[config.mk]
export PLATFORM = ihp-sg13g2
export DESIGN_NAME = secuenciador_rotacion
export DESIGN_NICKNAME = d
export VERILOG_FILES = /design/src/rtl/secuenciador_rotacion_pkg.sv /design/src/rtl/secuenciador_rotacion_paso.sv /design/src/rtl/secuenciador_rotacion.sv
export SDC_FILE = /design/constraint.sdc
export NUM_CORES = 1
export LEC_CHECK = 0
export CORE_AREA = 30 30 93 96
export CTS_BUF_LIST = sg13g2_buf_8
export DETAILED_ROUTE_END_ITERATION = 10
export DIE_AREA = 0 0 123 126
export DONT_BUFFER_PORTS = 1
export GPL_ROUTABILITY_DRIVEN = 0
export MAX_ROUTING_LAYER = Metal4
export PLACE_DENSITY_LB_ADDON = 0.05
export SETUP_SLACK_MARGIN = 0.02
export SLEW_MARGIN = 25
export SYNTH_ARGS = -nofsm -noshare
export SYNTH_HDL_FRONTEND = slang
export SYNTH_SLANG_ARGS = --single-unit
[constraint.sdc]
create_clock -name clk -period 1.18 [get_ports clk]
set_input_delay 0.354 -clock clk [delete_from_list [all_inputs] [get_ports clk]]
set_output_delay 0.354 -clock clk [all_outputs]
set_load 0.05 [all_outputs]
[src/rtl/secuenciador_rotacion_pkg.sv]
// Shared encodings for the rotation sequencer: FSM state codes and rotate directions.
package secuenciador_rotacion_pkg;

    localparam logic [1:0] ST_IDLE  = 2'd0;
    localparam logic [1:0] ST_ROTA  = 2'd1;
    localparam logic [1:0] ST_HECHO = 2'd2;

    localparam logic DIR_IZQ = 1'b0;  // toward LSB
    localparam logic DIR_DER = 1'b1;  // toward MSB

    typedef enum logic [1:0] {
        IDLE  = ST_IDLE,
        ROTA  = ST_ROTA,
        HECHO = ST_HECHO
    } estado_t;

endpackage

[src/rtl/secuenciador_rotacion_paso.sv]
// One rotate step: by 1 or 2 positions in either direction (purely combinational).
module paso_rotacion
    import secuenciador_rotacion_pkg::*;
#(
    parameter int WIDTH = 8
) (
    input  logic [WIDTH-1:0] d,
    input  logic             dir,
    input  logic             dos,
    output logic [WIDTH-1:0] q
);

    always_comb begin
        q = d;
        case ({dir, dos})
            {DIR_IZQ, 1'b1}: q = {d[1:0], d[WIDTH-1:2]};
            {DIR_IZQ, 1'b0}: q = {d[0], d[WIDTH-1:1]};
            {DIR_DER, 1'b1}: q = {d[WIDTH-3:0], d[WIDTH-1:WIDTH-2]};
            {DIR_DER, 1'b0}: q = {d[WIDTH-2:0], d[WIDTH-1]};
            default:         q = d;
        endcase
    end

endmodule

[src/rtl/secuenciador_rotacion.sv]
// Multi-cycle variable rotator: one shared by-1/by-2 step per cycle, inicio/ocupado
// job handshake, result held in HECHO until salida_ack.
module secuenciador_rotacion
    import secuenciador_rotacion_pkg::*;
#(
    parameter int WIDTH = 8,
    parameter int CNT_W = 3
) (
    input  logic             clk,
    input  logic             reset,
    input  logic             inicio,
    input  logic             direccion,
    input  logic [CNT_W-1:0] cantidad,
    input  logic [WIDTH-1:0] entrada,
    output logic             ocupado,
    output logic             salida_valida,
    input  logic             salida_ack,
    output logic [WIDTH-1:0] salida
);

    estado_t          state, state_next;
    logic [WIDTH-1:0] d, d_next, salida_next, paso_q;
    logic [CNT_W-1:0] rem, rem_next, cant_m;
    logic             dir, dir_next;
    logic             dos, acepta;

    // cantidad < 2*WIDTH whenever CNT_W == clog2(WIDTH), so one subtraction reduces mod WIDTH
    assign cant_m = (32'(cantidad) >= WIDTH) ? CNT_W'(32'(cantidad) - WIDTH) : cantidad;
    assign dos    = (rem >= CNT_W'(2));
    assign acepta = inicio && ((state == IDLE) || (state == HECHO && salida_ack));

    paso_rotacion #(.WIDTH(WIDTH)) u_paso (
        .d  (d),
        .dir(dir),
        .dos(dos),
        .q  (paso_q)
    );

    always_ff @(posedge clk or posedge reset) begin
        if (reset) begin
            state  <= IDLE;
            d      <= '0;
            rem    <= '0;
            dir    <= DIR_IZQ;
            salida <= '0;
        end else begin
            state  <= state_next;
            d      <= d_next;
            rem    <= rem_next;
            dir    <= dir_next;
            salida <= salida_next;
        end
    end

    always_comb begin
        state_next  = state;
        d_next      = d;
        rem_next    = rem;
        dir_next    = dir;
        salida_next = salida;
        if (acepta) begin
            d_next   = entrada;
            dir_next = direccion;
            rem_next = cant_m;
            if (cant_m == '0) begin
                state_next  = HECHO;
                salida_next = entrada;
            end else begin
                state_next  = ROTA;
            end
        end else begin
            case (state)
                ROTA: begin
                    d_next   = paso_q;
                    rem_next = dos ? rem - CNT_W'(2) : rem - CNT_W'(1);
                    if (rem_next == '0) begin
                        state_next  = HECHO;
                        salida_next = paso_q;
                    end
                end
                HECHO:   if (salida_ack) state_next = IDLE;
                IDLE:    state_next = IDLE;
                default: state_next = IDLE;
            endcase
        end
    end

    assign ocupado       = (state != IDLE);
    assign salida_valida = (state == HECHO);

endmodule

==> Yosys cells after proc, flatten, opt, wreduce, memory -nomap -nowiden <==
Index checks and enable logic that the tools add are counted.
{ "totals": {"output_inout_bits": 10, "inputBits": 16, "elab_cells": 43, "regBits": 22} }
{ "classes": {"n_lt_le_gt_ge": 1, "add_sub_neg": 2, "reduce_logical": 12, "n_eq_ne": 8, "mux": 15} }
{ "ops": {"columns": ["op", "n"], "rows": [
  ["8-bit two-way mux", 6],
  ["8-bit one-hot mux with 4 select lines", 1],
  ["3-bit two-way mux", 3],
  ["2-bit two-way mux", 4],
  ["2-bit == test, second input constant", 3],
  ["3-bit zero test", 2],
  ["2-bit nonzero test", 3],
  ["2-bit by 1-bit == test with 1-bit output, second input constant", 2],
  ["2-bit zero test", 2],
  ["2-bit one-hot mux with 2 select lines", 1],
  ["3-bit by 2-bit >= comparator with 1-bit output, second input constant", 1],
  ["3-bit by 1-bit != test with 1-bit output, second input constant", 1],
  ["3-bit != test, second input constant", 1],
  ["3-bit AND reduction", 1],
  ["3-bit by 1-bit subtractor with 3-bit output, second input constant", 1],
  ["3-bit by 2-bit subtractor with 3-bit output, second input constant", 1],
  ["1-bit logical AND", 2],
  ["2-bit by 1-bit != test with 1-bit output, second input constant", 1],
  ["2-bit AND reduction", 1],
  ["1-bit logical OR", 1]
]} }

==> Depth between registers and ports, before layout <==
Gate-level depths: netlist (run 1).
{ "logic_depth": {"ltp_word": 6, "mapped_depth": 5} }

==> Modules after synthesis <==
A second synthesis (run 1) with hierarchy kept.
{ "unflattened": {"cells_unflattened": 131, "hier_area_um2": 2473.0} }
{ "by_module_without_submodules": {"columns": ["module", "area_each_um2", "cells_each", "n_inst"], "rows": [
  ["secuenciador_rotacion", 2077.5, 121, 1],
  ["paso_rotacion", 395.5, 10, 1]
]} }

==> Worst setup path before layout (run 1) <==
OpenSTA, ideal clock, no wires.
{ "synth_timing": {"kind": "input -> register", "from": "input salida_ack", "to": "register salida[0]", "path_slack_ns": 0.124, "t_arrival_ns": 0.933, "t_required_ns": 1.057, "setup_time_ns": 0.123, "path_stages": 5, "n_path_buf": 1, "path_cell_list": "nand2b_1 > and2_2 > a22oi_1 > buf_8 > mux2_1"} }
{ "synth_between": {"elab_chain_cells": 5, "elab_cells_between_ends": 8, "classes_between": "1 x eq/ne; 1 x mux; 6 x reduce/logical"} }
{ "synth_rtl": {"columns": ["item", "line_no", "text"], "rows": [
  ["start: declaration", "secuenciador_rotacion.sv:17", "input logic salida_ack,"],
  ["1-bit logical AND *", "secuenciador_rotacion.sv:30", "assign acepta = inicio && ((state == IDLE) || (state == HECHO && salida_ack));"],
  ["1-bit logical OR *", "secuenciador_rotacion.sv:30", null],
  ["1-bit logical AND *", "secuenciador_rotacion.sv:30", null],
  ["2-bit by 1-bit != test with 1-bit output (no line) / 2-bit nonzero test (equally long branches)", null, null],
  ["3-bit AND reduction (no line)", null, null],
  ["end signal: assignment", "secuenciador_rotacion.sv:51", "salida <= salida_next;"],
  ["end: declaration", "secuenciador_rotacion.sv:18", "output logic [WIDTH-1:0] salida"]
]} }
Every way passes the cells marked *; elsewhere a longest branch is shown, timed or not.
A chain may end at the register's enable or synchronous reset.

==> Worst setup path in the final report (run 1) <==
{ "layout_timing": {"from": "register dir", "to": "register salida[3]"} }
{ "layout_between": {"elab_chain_cells": 5, "elab_cells_between_ends": 8, "classes_between": "3 x eq/ne; 4 x mux; 1 x reduce/logical"} }
{ "layout_rtl": {"columns": ["item", "line_no", "text"], "rows": [
  ["start: declaration", "secuenciador_rotacion.sv:24", "logic dir, dir_next;"],
  ["start signal: assignment", "secuenciador_rotacion.sv:50", "dir <= dir_next;"],
  ["2-bit == test (tied with other cells)", "secuenciador_rotacion_paso.sv:15", "case ({dir, dos})"],
  ["8-bit one-hot mux with 4 select lines *", "secuenciador_rotacion_paso.sv:15", null],
  ["8-bit two-way mux *", "secuenciador_rotacion.sv:76", "if (rem_next == '0) begin"],
  ["8-bit two-way mux *", "secuenciador_rotacion.sv:72", "case (state)"],
  ["8-bit two-way mux *", "secuenciador_rotacion.sv:61", "if (acepta) begin"]
]} }
Every way passes the cells marked *; elsewhere a longest branch is shown, timed or not. The select of a mux whose other input is x is not followed.

==> results of run 1 <==
## layout make-up
type                            instances  share of cell area (%)
Inverter                                5                    1.11
Timing Repair Buffer                   15                    6.75
Clock buffer                            5                    4.82
Multi-Input combinational cell         62                    42.8
Clock inverter                          2                   0.445
Sequential cell                        22                    44.0
## layer usage
| layer | vias to the layer above | wire length (um) | global-route usage, % |
|---|---|---|---|
| Metal5 | - | 0 | - |
| Metal1 | 406 | - | - |
| Metal4 | 0 | 0 | 0 |
| Metal3 | 0 | 1820 | 6.24 |
| Metal2 | 334 | 2100 | 8.66 |
## power by group through the flow
stage / Combinational (mW) / Sequential (mW) / Clock [mW]
global placement: 1.50 / 2.06 / 0
finish: 1.55 / 2.04 / 0.508
global route: 1.67 / 2.10 / 0.554
CTS: 1.53 / 2.06 / 0.516
detailed placement: 1.52 / 2.07 / 0
floorplan: 1.42 / 1.95 / 0
## cell families after synthesis
group	Yosys count
AND/OR/NAND/NOR	14
flip-flops	22
multiplexers	33
AO/OA/AOI/OAI	13
buffers and inverters	9
XOR/XNOR	2
## worst max path at each step
stage / startpoint / to / slack [ps] / cells after the start
global placement: salida_ack / salida[5]$_DFFE_PP0P_ / 90 / 5
detailed placement: salida_ack / salida[6]$_DFFE_PP0P_ / 50 / 5
global route: rem[1]$_DFFE_PP0P_ / salida[7]$_DFFE_PP0P_ / 70 / 6
floorplan: salida_ack / salida[0]$_DFFE_PP0P_ / 120 / 5
CTS: rem[1]$_DFFE_PP0P_ / salida[7]$_DFFE_PP0P_ / 60 / 5
finish: dir$_DFFE_PP0P_ / salida[3]$_DFFE_PP0P_ / 140 / 4
## synthesized netlist by cell type
cell	n	share of area [%]
xor2_1	1	0.65
buf_8	4	4.2
inv_1	5	1.2
xnor2_1	1	0.65
mux2_2	3	2.7
nor2_1	1	0.32
o21ai_1	6	2.4
dfrbpq_1	22	48
and2_2	1	0.48
nand2_1	2	0.65
nor2b_1	1	0.40
nor2b_2	1	0.57
mux2_1	22	18
a21oi_1	4	1.6
a22oi_1	3	1.4
or2_1	1	0.40
mux4_1	8	14
nand2b_1	3	1.2
nor3_1	1	0.40
nor2_2	1	0.48
nand2_2	2	0.97
## flip-flops by register name, indices dropped and copies added, names as in the netlist
register and cells:
d 8, salida 8, rem 3, state 2, dir 1
## stage by stage
step           cell area (um2)  worst slack [ps]
4_1_cts                   2410              55.0
3_5_place_dp              2290              52.4
3_3_place_gp              2290              85.3
2_1_floorplan             2250               124
5_1_grt                   2450              70.4
6_report                  2450               141
==> impl_metrics.ini, run 1 <==
[synth]
synth_comb_area_leader = multiplexers
synth_xor_area_share_pct = 1.29
synthMuxAreaShare_pct = 34.0
syn-num-nets = 109
ys_seq_area_share_pct = 47.9
synth.distinct_cells = 21
synth-compound-area-share_pct = 5.48
ys_ff_latch = 22
syn_inst = 93
avgSynthCellArea_um2 = 24.2
synth_area_um2 = 2250
synth-simple-area-share_pct = 5.89
yosysWarnings = 1

[detailed_routing]
routed-via-count = 740
wl_per_cell_um = 35.3
first_pass_iters = 4
drcViolationCount = 0
vias_per_cell = 6.67
postRouteAntennaNets = 0
drtIter0Drc = 24
totalWireLength_um = 3920

[clocking]
cts_hold_buffers = 0
cts_tree = done
cts_resized = 0
insertion_delay_ps = 140
clk_pin_slew_worst_paths_ps = 30
clkSinkCount = 22
ctsLongestPathBuffers = 2
numCtsBuffers = 5
cts-root-buf = buf_8
htree_num_levels = 2
cts_setup_buffers = 0

[worst_hold_path]
worstHoldEndpoint = state[1]$_DFFE_PP0P_
hold_path_class = input port to flip-flop
whs_path_depth = 1
worstHoldStart = salida_ack

[worst_setup_path]
path_class = flip-flop to flip-flop
cp_top_family = multiplexers
cp.arrival_ps = 1070
cp-start-kind = flip-flop
cp_max_fo = 6
critical_path.slowest_cell = dfrbpq_1
crit_top_cell = mux2_1
worstPathRequired_ps = 1210
r2r_end = salida[3]$_DFFE_PP0P_
cp_cell_sequence = buf_1, mux4_1, mux2_1, mux2_1
max_stage_delay_ps = 330
worstReg2RegStart = dir$_DFFE_PP0P_
path_buf_inv = 1
r2r_slack_ps = 140
reg2reg_depth = 4
endpoint_kind = flip-flop

[cells_and_area]
fin_cells = 111
mostFrequentLayoutCells = mux2_1, dfrbpq_1, mux4_1, buf_8, buf_1
drive_gt1_share_pct = 18.0
final_nets = 127
multiInputGateArea_um2 = 1050
area_delta_synth_final_pct = 8.88
n_antenna_cell = 0
final.fill_count = 209
postLayoutCoreUtil_pct = 61.0
ff_latch_area_um2 = 1080

[timing]
tns_ps = 0
post-route-period-util_pct = 88.1
drv_slew = 0
rsz0062_at_grt = false
hold_viol = 0
fmax_mhz = 962
worst_clock_skew_ps = 3.69
drv_fanout = 0
setup_viol = 0
layout_min_cycle_time_ps = 1040
worstMarginPinSlew_ps = 257
holdWs_ps = 300
slew_headroom_pct = 89.7

[placement]
place_inst = 100
port_buffers = 0
hpwl_um = 3100

[global_routing]
grt_pass1_wl_um = 6000
antenna_found_initial = 0
overflow = 0
grt_pass1_vias = 805
track_usage_pct = 5.09
grt_max_degree = 9

[power]
power_mw = 4.10
switchingPower_mw = 1.23
ir_drop_v = 0.00776
p_clk_share_pct = 12.4
p_leak_nw = 113
p_int_mw = 2.87
pwr-share-seq_pct = 49.8
swShare_pct = 30.1
p_comb_share_pct = 37.9
pwr_density_cell_nw_per_um2 = 1680

[floorplanning]
core_um2 = 4010
tapCellCount = 0
chipHeight_um = 126
fp.dieArea_um2 = 15500
start_util_pct = 56.1
die_x_um = 123
row_count = 17
ios = 26

[flow_run]
cap_violations = 0

[status]
outcome = completed
Note: power is estimated with default switching activity, not from simulation.
==> inputs of run 2 (changes only) <==
--- a/config.mk
+++ b/config.mk
@@ -11,7 +11,6 @@
 export DIE_AREA = 0 0 123 126
 export DONT_BUFFER_PORTS = 1
 export GPL_ROUTABILITY_DRIVEN = 0
-export MAX_ROUTING_LAYER = Metal4
 export PLACE_DENSITY_LB_ADDON = 0.05
 export SETUP_SLACK_MARGIN = 0.02
 export SLEW_MARGIN = 25
==> impl_metrics.ini, run 2 (synthesized netlist as in run 1, its figures left out) <==
[status]
outcome = completed

[worst_setup_path]
cp_top_family = multiplexers
r2r_slack_ps = 150
worstReg2RegStart = dir$_DFFE_PP0P_
cp.arrival_ps = 1060
critical_path.slowest_cell = dfrbpq_1
reg2reg_depth = 4
cp-start-kind = flip-flop
r2r_end = salida[3]$_DFFE_PP0P_
path_class = flip-flop to flip-flop
endpoint_kind = flip-flop
path_buf_inv = 1
cp_cell_sequence = buf_1, mux4_1, mux2_1, mux2_1
worstPathRequired_ps = 1210
max_stage_delay_ps = 330
cp_max_fo = 6
crit_top_cell = mux2_1

[clocking]
clkSinkCount = 22
insertion_delay_ps = 140
htree_num_levels = 2
clk_pin_slew_worst_paths_ps = 30
cts_tree = done
cts_hold_buffers = 0
ctsLongestPathBuffers = 2
cts-root-buf = buf_8
numCtsBuffers = 5

[timing]
tns_ps = 0
rsz0062_at_grt = false
drv_slew = 0
slew_headroom_pct = 89.7
hold_viol = 0
setup_viol = 0
fmax_mhz = 971
fin_ws_ps = 150
drv_fanout = 0
post-route-period-util_pct = 87.3
worstMarginPinSlew_ps = 258
layout_min_cycle_time_ps = 1030
worst_clock_skew_ps = 3.53

[power]
swShare_pct = 30.1
pwr_density_cell_nw_per_um2 = 1680
p_leak_nw = 113
p_comb_share_pct = 37.8
p_int_mw = 2.87
pwr-share-seq_pct = 49.7
ir_drop_v = 0.00775
switchingPower_mw = 1.23
p_clk_share_pct = 12.4

[detailed_routing]
wl_per_cell_um = 35.4
drtIter0Drc = 23
first_pass_iters = 4
vias_per_cell = 6.60
postRouteAntennaNets = 0
totalWireLength_um = 3930
drcViolationCount = 0
routed-via-count = 733

[global_routing]
top_usage_layer = Metal2
grt_pass1_wl_um = 5970
metal4_usage_pct = 0
grt_max_degree = 9
track_usage_pct = 3.65
grt_pass1_vias = 803
antenna_found_initial = 0
use_metal3_pct = 6.01
overflow = 0
metal2_usage_pct = 8.93

[cells_and_area]
final_nets = 127
n_antenna_cell = 0
area_delta_synth_final_pct = 8.88
drive_gt1_share_pct = 18.0
mostFrequentLayoutCells = mux2_1, dfrbpq_1, mux4_1, buf_8, buf_1
largest_registers = d: 8 flops, salida: 8 flops, rem: 3 flops
postLayoutCoreUtil_pct = 61.0

[placement]
dp_slack_ps = 52.4
hpwl_um = 3100
port_buffers = 0

[floorplanning]
core_um2 = 4010
start_util_pct = 56.1
chipHeight_um = 126
row_count = 17
fp.dieArea_um2 = 15500
tapCellCount = 0
ios = 26
die_x_um = 123

[worst_hold_path]
whs_path_depth = 1
hold_path_class = input port to flip-flop
worstHoldEndpoint = state[1]$_DFFE_PP0P_
worstHoldStart = salida_ack

[flow_run]
cap_violations = 0
-- run 2: power by group through the flow --
stage | Combinational (mW) | Clock [mW] | Sequential, mW
floorplan | 1.42 | 0 | 1.95
global placement | 1.50 | 0 | 2.06
detailed placement | 1.52 | 0 | 2.07
CTS | 1.53 | 0.516 | 2.06
global route | 1.67 | 0.553 | 2.10
finish | 1.55 | 0.510 | 2.04
-- run 2: area by class of cell --
class                      count  area, um2
fill                         209       1560
multi-input combinational     62       1050
clock buffer                   5        118
timing repair buffer          15        165
clock inverter                 2       10.9
sequential                    22       1080
inverter                       5       27.2
-- run 2: per-stage QoR --
stage | hold WS (ps) | power, mW | std cells | cell area [um2]
after detailed placement | 359 | 3.59 | 100 | 2290
after floorplan | 316 | 3.36 | 93 | 2250
final | 298 | 4.10 | 111 | 2450
after global placement | 343 | 3.56 | 100 | 2290
after CTS | 299 | 4.11 | 107 | 2410
after global routing | 291 | 4.32 | 111 | 2450
-- run 2: worst max-delay path by stage --
stage,start,endpoint,slack (ps),cells past startpoint
final,dir$_DFFE_PP0P_,salida[3]$_DFFE_PP0P_,150,4
after global routing,rem[1]$_DFFE_PP0P_,salida[7]$_DFFE_PP0P_,70,6
after CTS,rem[1]$_DFFE_PP0P_,salida[7]$_DFFE_PP0P_,60,5
after detailed placement,salida_ack,salida[6]$_DFFE_PP0P_,50,5
after global placement,salida_ack,salida[5]$_DFFE_PP0P_,90,5
after floorplan,salida_ack,salida[0]$_DFFE_PP0P_,120,5
-- run 2: repair_timing --
action / in CTS / in global routing
gates resized for setup: 0 / 0
endpoints found under the setup margin: 0 / 4
endpoints found under the hold margin: 0 / 0
setup buffers: 0 / 4
-- run 2: layer usage --
layer   wire, um  up-vias  part of all wire (%)
Metal5         0        -                     0
Metal4        28        0                  0.71
Metal3      1780        4                    45
Metal2      2120      327                    54
Metal1         -      402                     -
==> inputs of run 3 (changes only) <==
--- a/config.mk
+++ b/config.mk
@@ -5,14 +5,14 @@
 export SDC_FILE = /design/constraint.sdc
 export NUM_CORES = 1
 export LEC_CHECK = 0
-export CORE_AREA = 30 30 93 96
+export BUFFER_PORTS_ARGS = -buffer_cell sg13g2_buf_2
+export CORE_MARGIN = 30
+export CORE_UTILIZATION = 57
 export CTS_BUF_LIST = sg13g2_buf_8
 export DETAILED_ROUTE_END_ITERATION = 10
-export DIE_AREA = 0 0 123 126
-export DONT_BUFFER_PORTS = 1
 export GPL_ROUTABILITY_DRIVEN = 0
 export PLACE_DENSITY_LB_ADDON = 0.05
-export SETUP_SLACK_MARGIN = 0.02
+export SETUP_SLACK_MARGIN = 0.05
 export SLEW_MARGIN = 25
 export SYNTH_ARGS = -nofsm -noshare
 export SYNTH_HDL_FRONTEND = slang
==> impl_metrics.ini, run 3 (synthesized netlist as in run 1, its figures left out) <==
[floorplanning]
start_util_pct = 59.6
ios = 26
tapCellCount = 0
core_um2 = 3770
row_count = 16
chipHeight_um = 123
die_x_um = 123
fp.dieArea_um2 = 15100

[power]
p_leak_nw = 95.0
pwr_density_cell_nw_per_um2 = 1610
power_mw = 4.24
pwr-share-seq_pct = 42.8
switchingPower_mw = 1.29
p_int_mw = 2.95
p_comb_share_pct = 45.2
swShare_pct = 30.4
p_clk_share_pct = 11.9
ir_drop_v = 0.00553

[worst_setup_path]
cp-start-kind = flip-flop
path_class = flip-flop to flip-flop
worstReg2RegStart = dir$_DFFE_PP0P_
cp_max_fo = 6
reg2reg_depth = 4
r2r_slack_ps = 120
cp.arrival_ps = 1080
r2r_end = d[2]$_DFFE_PP0P_
worstPathRequired_ps = 1200
endpoint_kind = flip-flop

[global_routing]
antenna_found_initial = 0
overflow = 0
grt_pass1_vias = 901
grt_max_degree = 9
grt_pass1_wl_um = 6180
track_usage_pct = 3.78

[detailed_routing]
drcViolationCount = 0
wl_per_cell_um = 30.9
routed-via-count = 839
vias_per_cell = 6.31
wl_metal4_um = 93
drtIter0Drc = 51
dr_wl_metal3_um = 1790
first_pass_iters = 4
totalWireLength_um = 4110
postRouteAntennaNets = 0
wl_metal2_um = 2230

[timing]
worst_clock_skew_ps = 3.95
worstMarginPinSlew_ps = 220
tns_ps = 0
drv_slew = 0
fmax_mhz = 943
setup_viol = 0
rsz0062_at_grt = false
post-route-period-util_pct = 89.9
slew_headroom_pct = 91.2
layout_min_cycle_time_ps = 1060
drv_fanout = 0
hold_viol = 0

[cells_and_area]
final_common_cell = buf_2
final_nets = 149
final.fill_count = 157
drive_gt1_share_pct = 33.1
n_antenna_cell = 0
largest_registers = d: 8 flops, salida: 8 flops, rem: 3 flops
mostFrequentLayoutCells = buf_2, mux2_1, dfrbpq_1
area_delta_synth_final_pct = 17.3

[clocking]
cts_tree = done
insertion_delay_ps = 140
numCtsBuffers = 5
cts-root-buf = buf_8
cts_hold_buffers = 0
clk_pin_slew_worst_paths_ps = 30
clkSinkCount = 22
htree_num_levels = 2
ctsLongestPathBuffers = 2

[worst_hold_path]
worstHoldStart = salida[4]$_DFFE_PP0P_
worstHoldEndpoint = salida[4]$_DFFE_PP0P_
hold_path_class = flip-flop to flip-flop
whs_path_depth = 1

[placement]
hpwl_um = 3330
port_buffers = 25

[flow_run]
cap_violations = 0

[status]
outcome = completed
[run 3: changes by cell type in the layout (fill, tap and decap cells not counted)]
| cell | change |
|---|---|
| buf_1 | -2 |
| buf_2 | +25 |
| buf_8 | -1 |
[run 3: critical path, stage by stage (launching register included)]
cell      delay, ps
dfrbpq_1        310
buf_1           190
mux4_1          170
mux2_1          150
mux2_1          130
[run 3: what timing repair did]
item,4_1_cts,5_1_grt
endpoints found under the setup margin,0,4
resized for setup,0,0
endpoints found under the hold margin,0,0
setup buffers,0,1
[run 3: how the worst max path moves through the flow]
stage	to	startpoint	depth (start not counted)
floorplan	salida[0]$_DFFE_PP0P_	salida_ack	5
global route	salida[2]$_DFFE_PP0P_	dir$_DFFE_PP0P_	4
CTS	d[2]$_DFFE_PP0P_	rem[1]$_DFFE_PP0P_	5
detailed placement	salida[5]$_DFFE_PP0P_	salida_ack	6
finish	d[2]$_DFFE_PP0P_	dir$_DFFE_PP0P_	4
global placement	salida[5]$_DFFE_PP0P_	salida_ack	6
[run 3: power groups by stage]
stage | registers, mW | logic (mW) | clock network, mW
floorplan | 1.95 | 1.42 | 0
global placement | 1.82 | 1.89 | 0
detailed placement | 1.82 | 1.92 | 0
CTS | 1.82 | 1.93 | 0.516
global route | 1.85 | 2.04 | 0.548
finish | 1.82 | 1.92 | 0.507
[run 3: cell type report]
cell class	count	area [um2]	area share, %
clock buffer	5	118	4.47
multi-input combinational	62	1050	39.8
inverter	5	27.2	1.03
sequential	22	1080	40.9
timing repair buffer	37	354	13.4
clock inverter	2	10.9	0.413
[run 3: stage by stage]
step                      cells  worst slack [ps]  utilization, %  hold WS [ps]  instance area, um2
after floorplan              93               124               -           316                2250
after global placement      125              31.2            66.3           309                2500
after detailed placement    125              4.70            66.3           310                2500
after CTS                   132              71.1            69.7           318                2630
after global routing        133              54.5            69.9           326                2640
final                       133               119            69.9           314                2640
[run 3: routing by layer]
layer	GRT usage [%]	part of all wire [%]	up-vias
Metal1	-	-	448
Metal2	9.32	54	372
Metal3	6.16	44	19
Metal4	0	2.3	0
Metal5	0	0	-
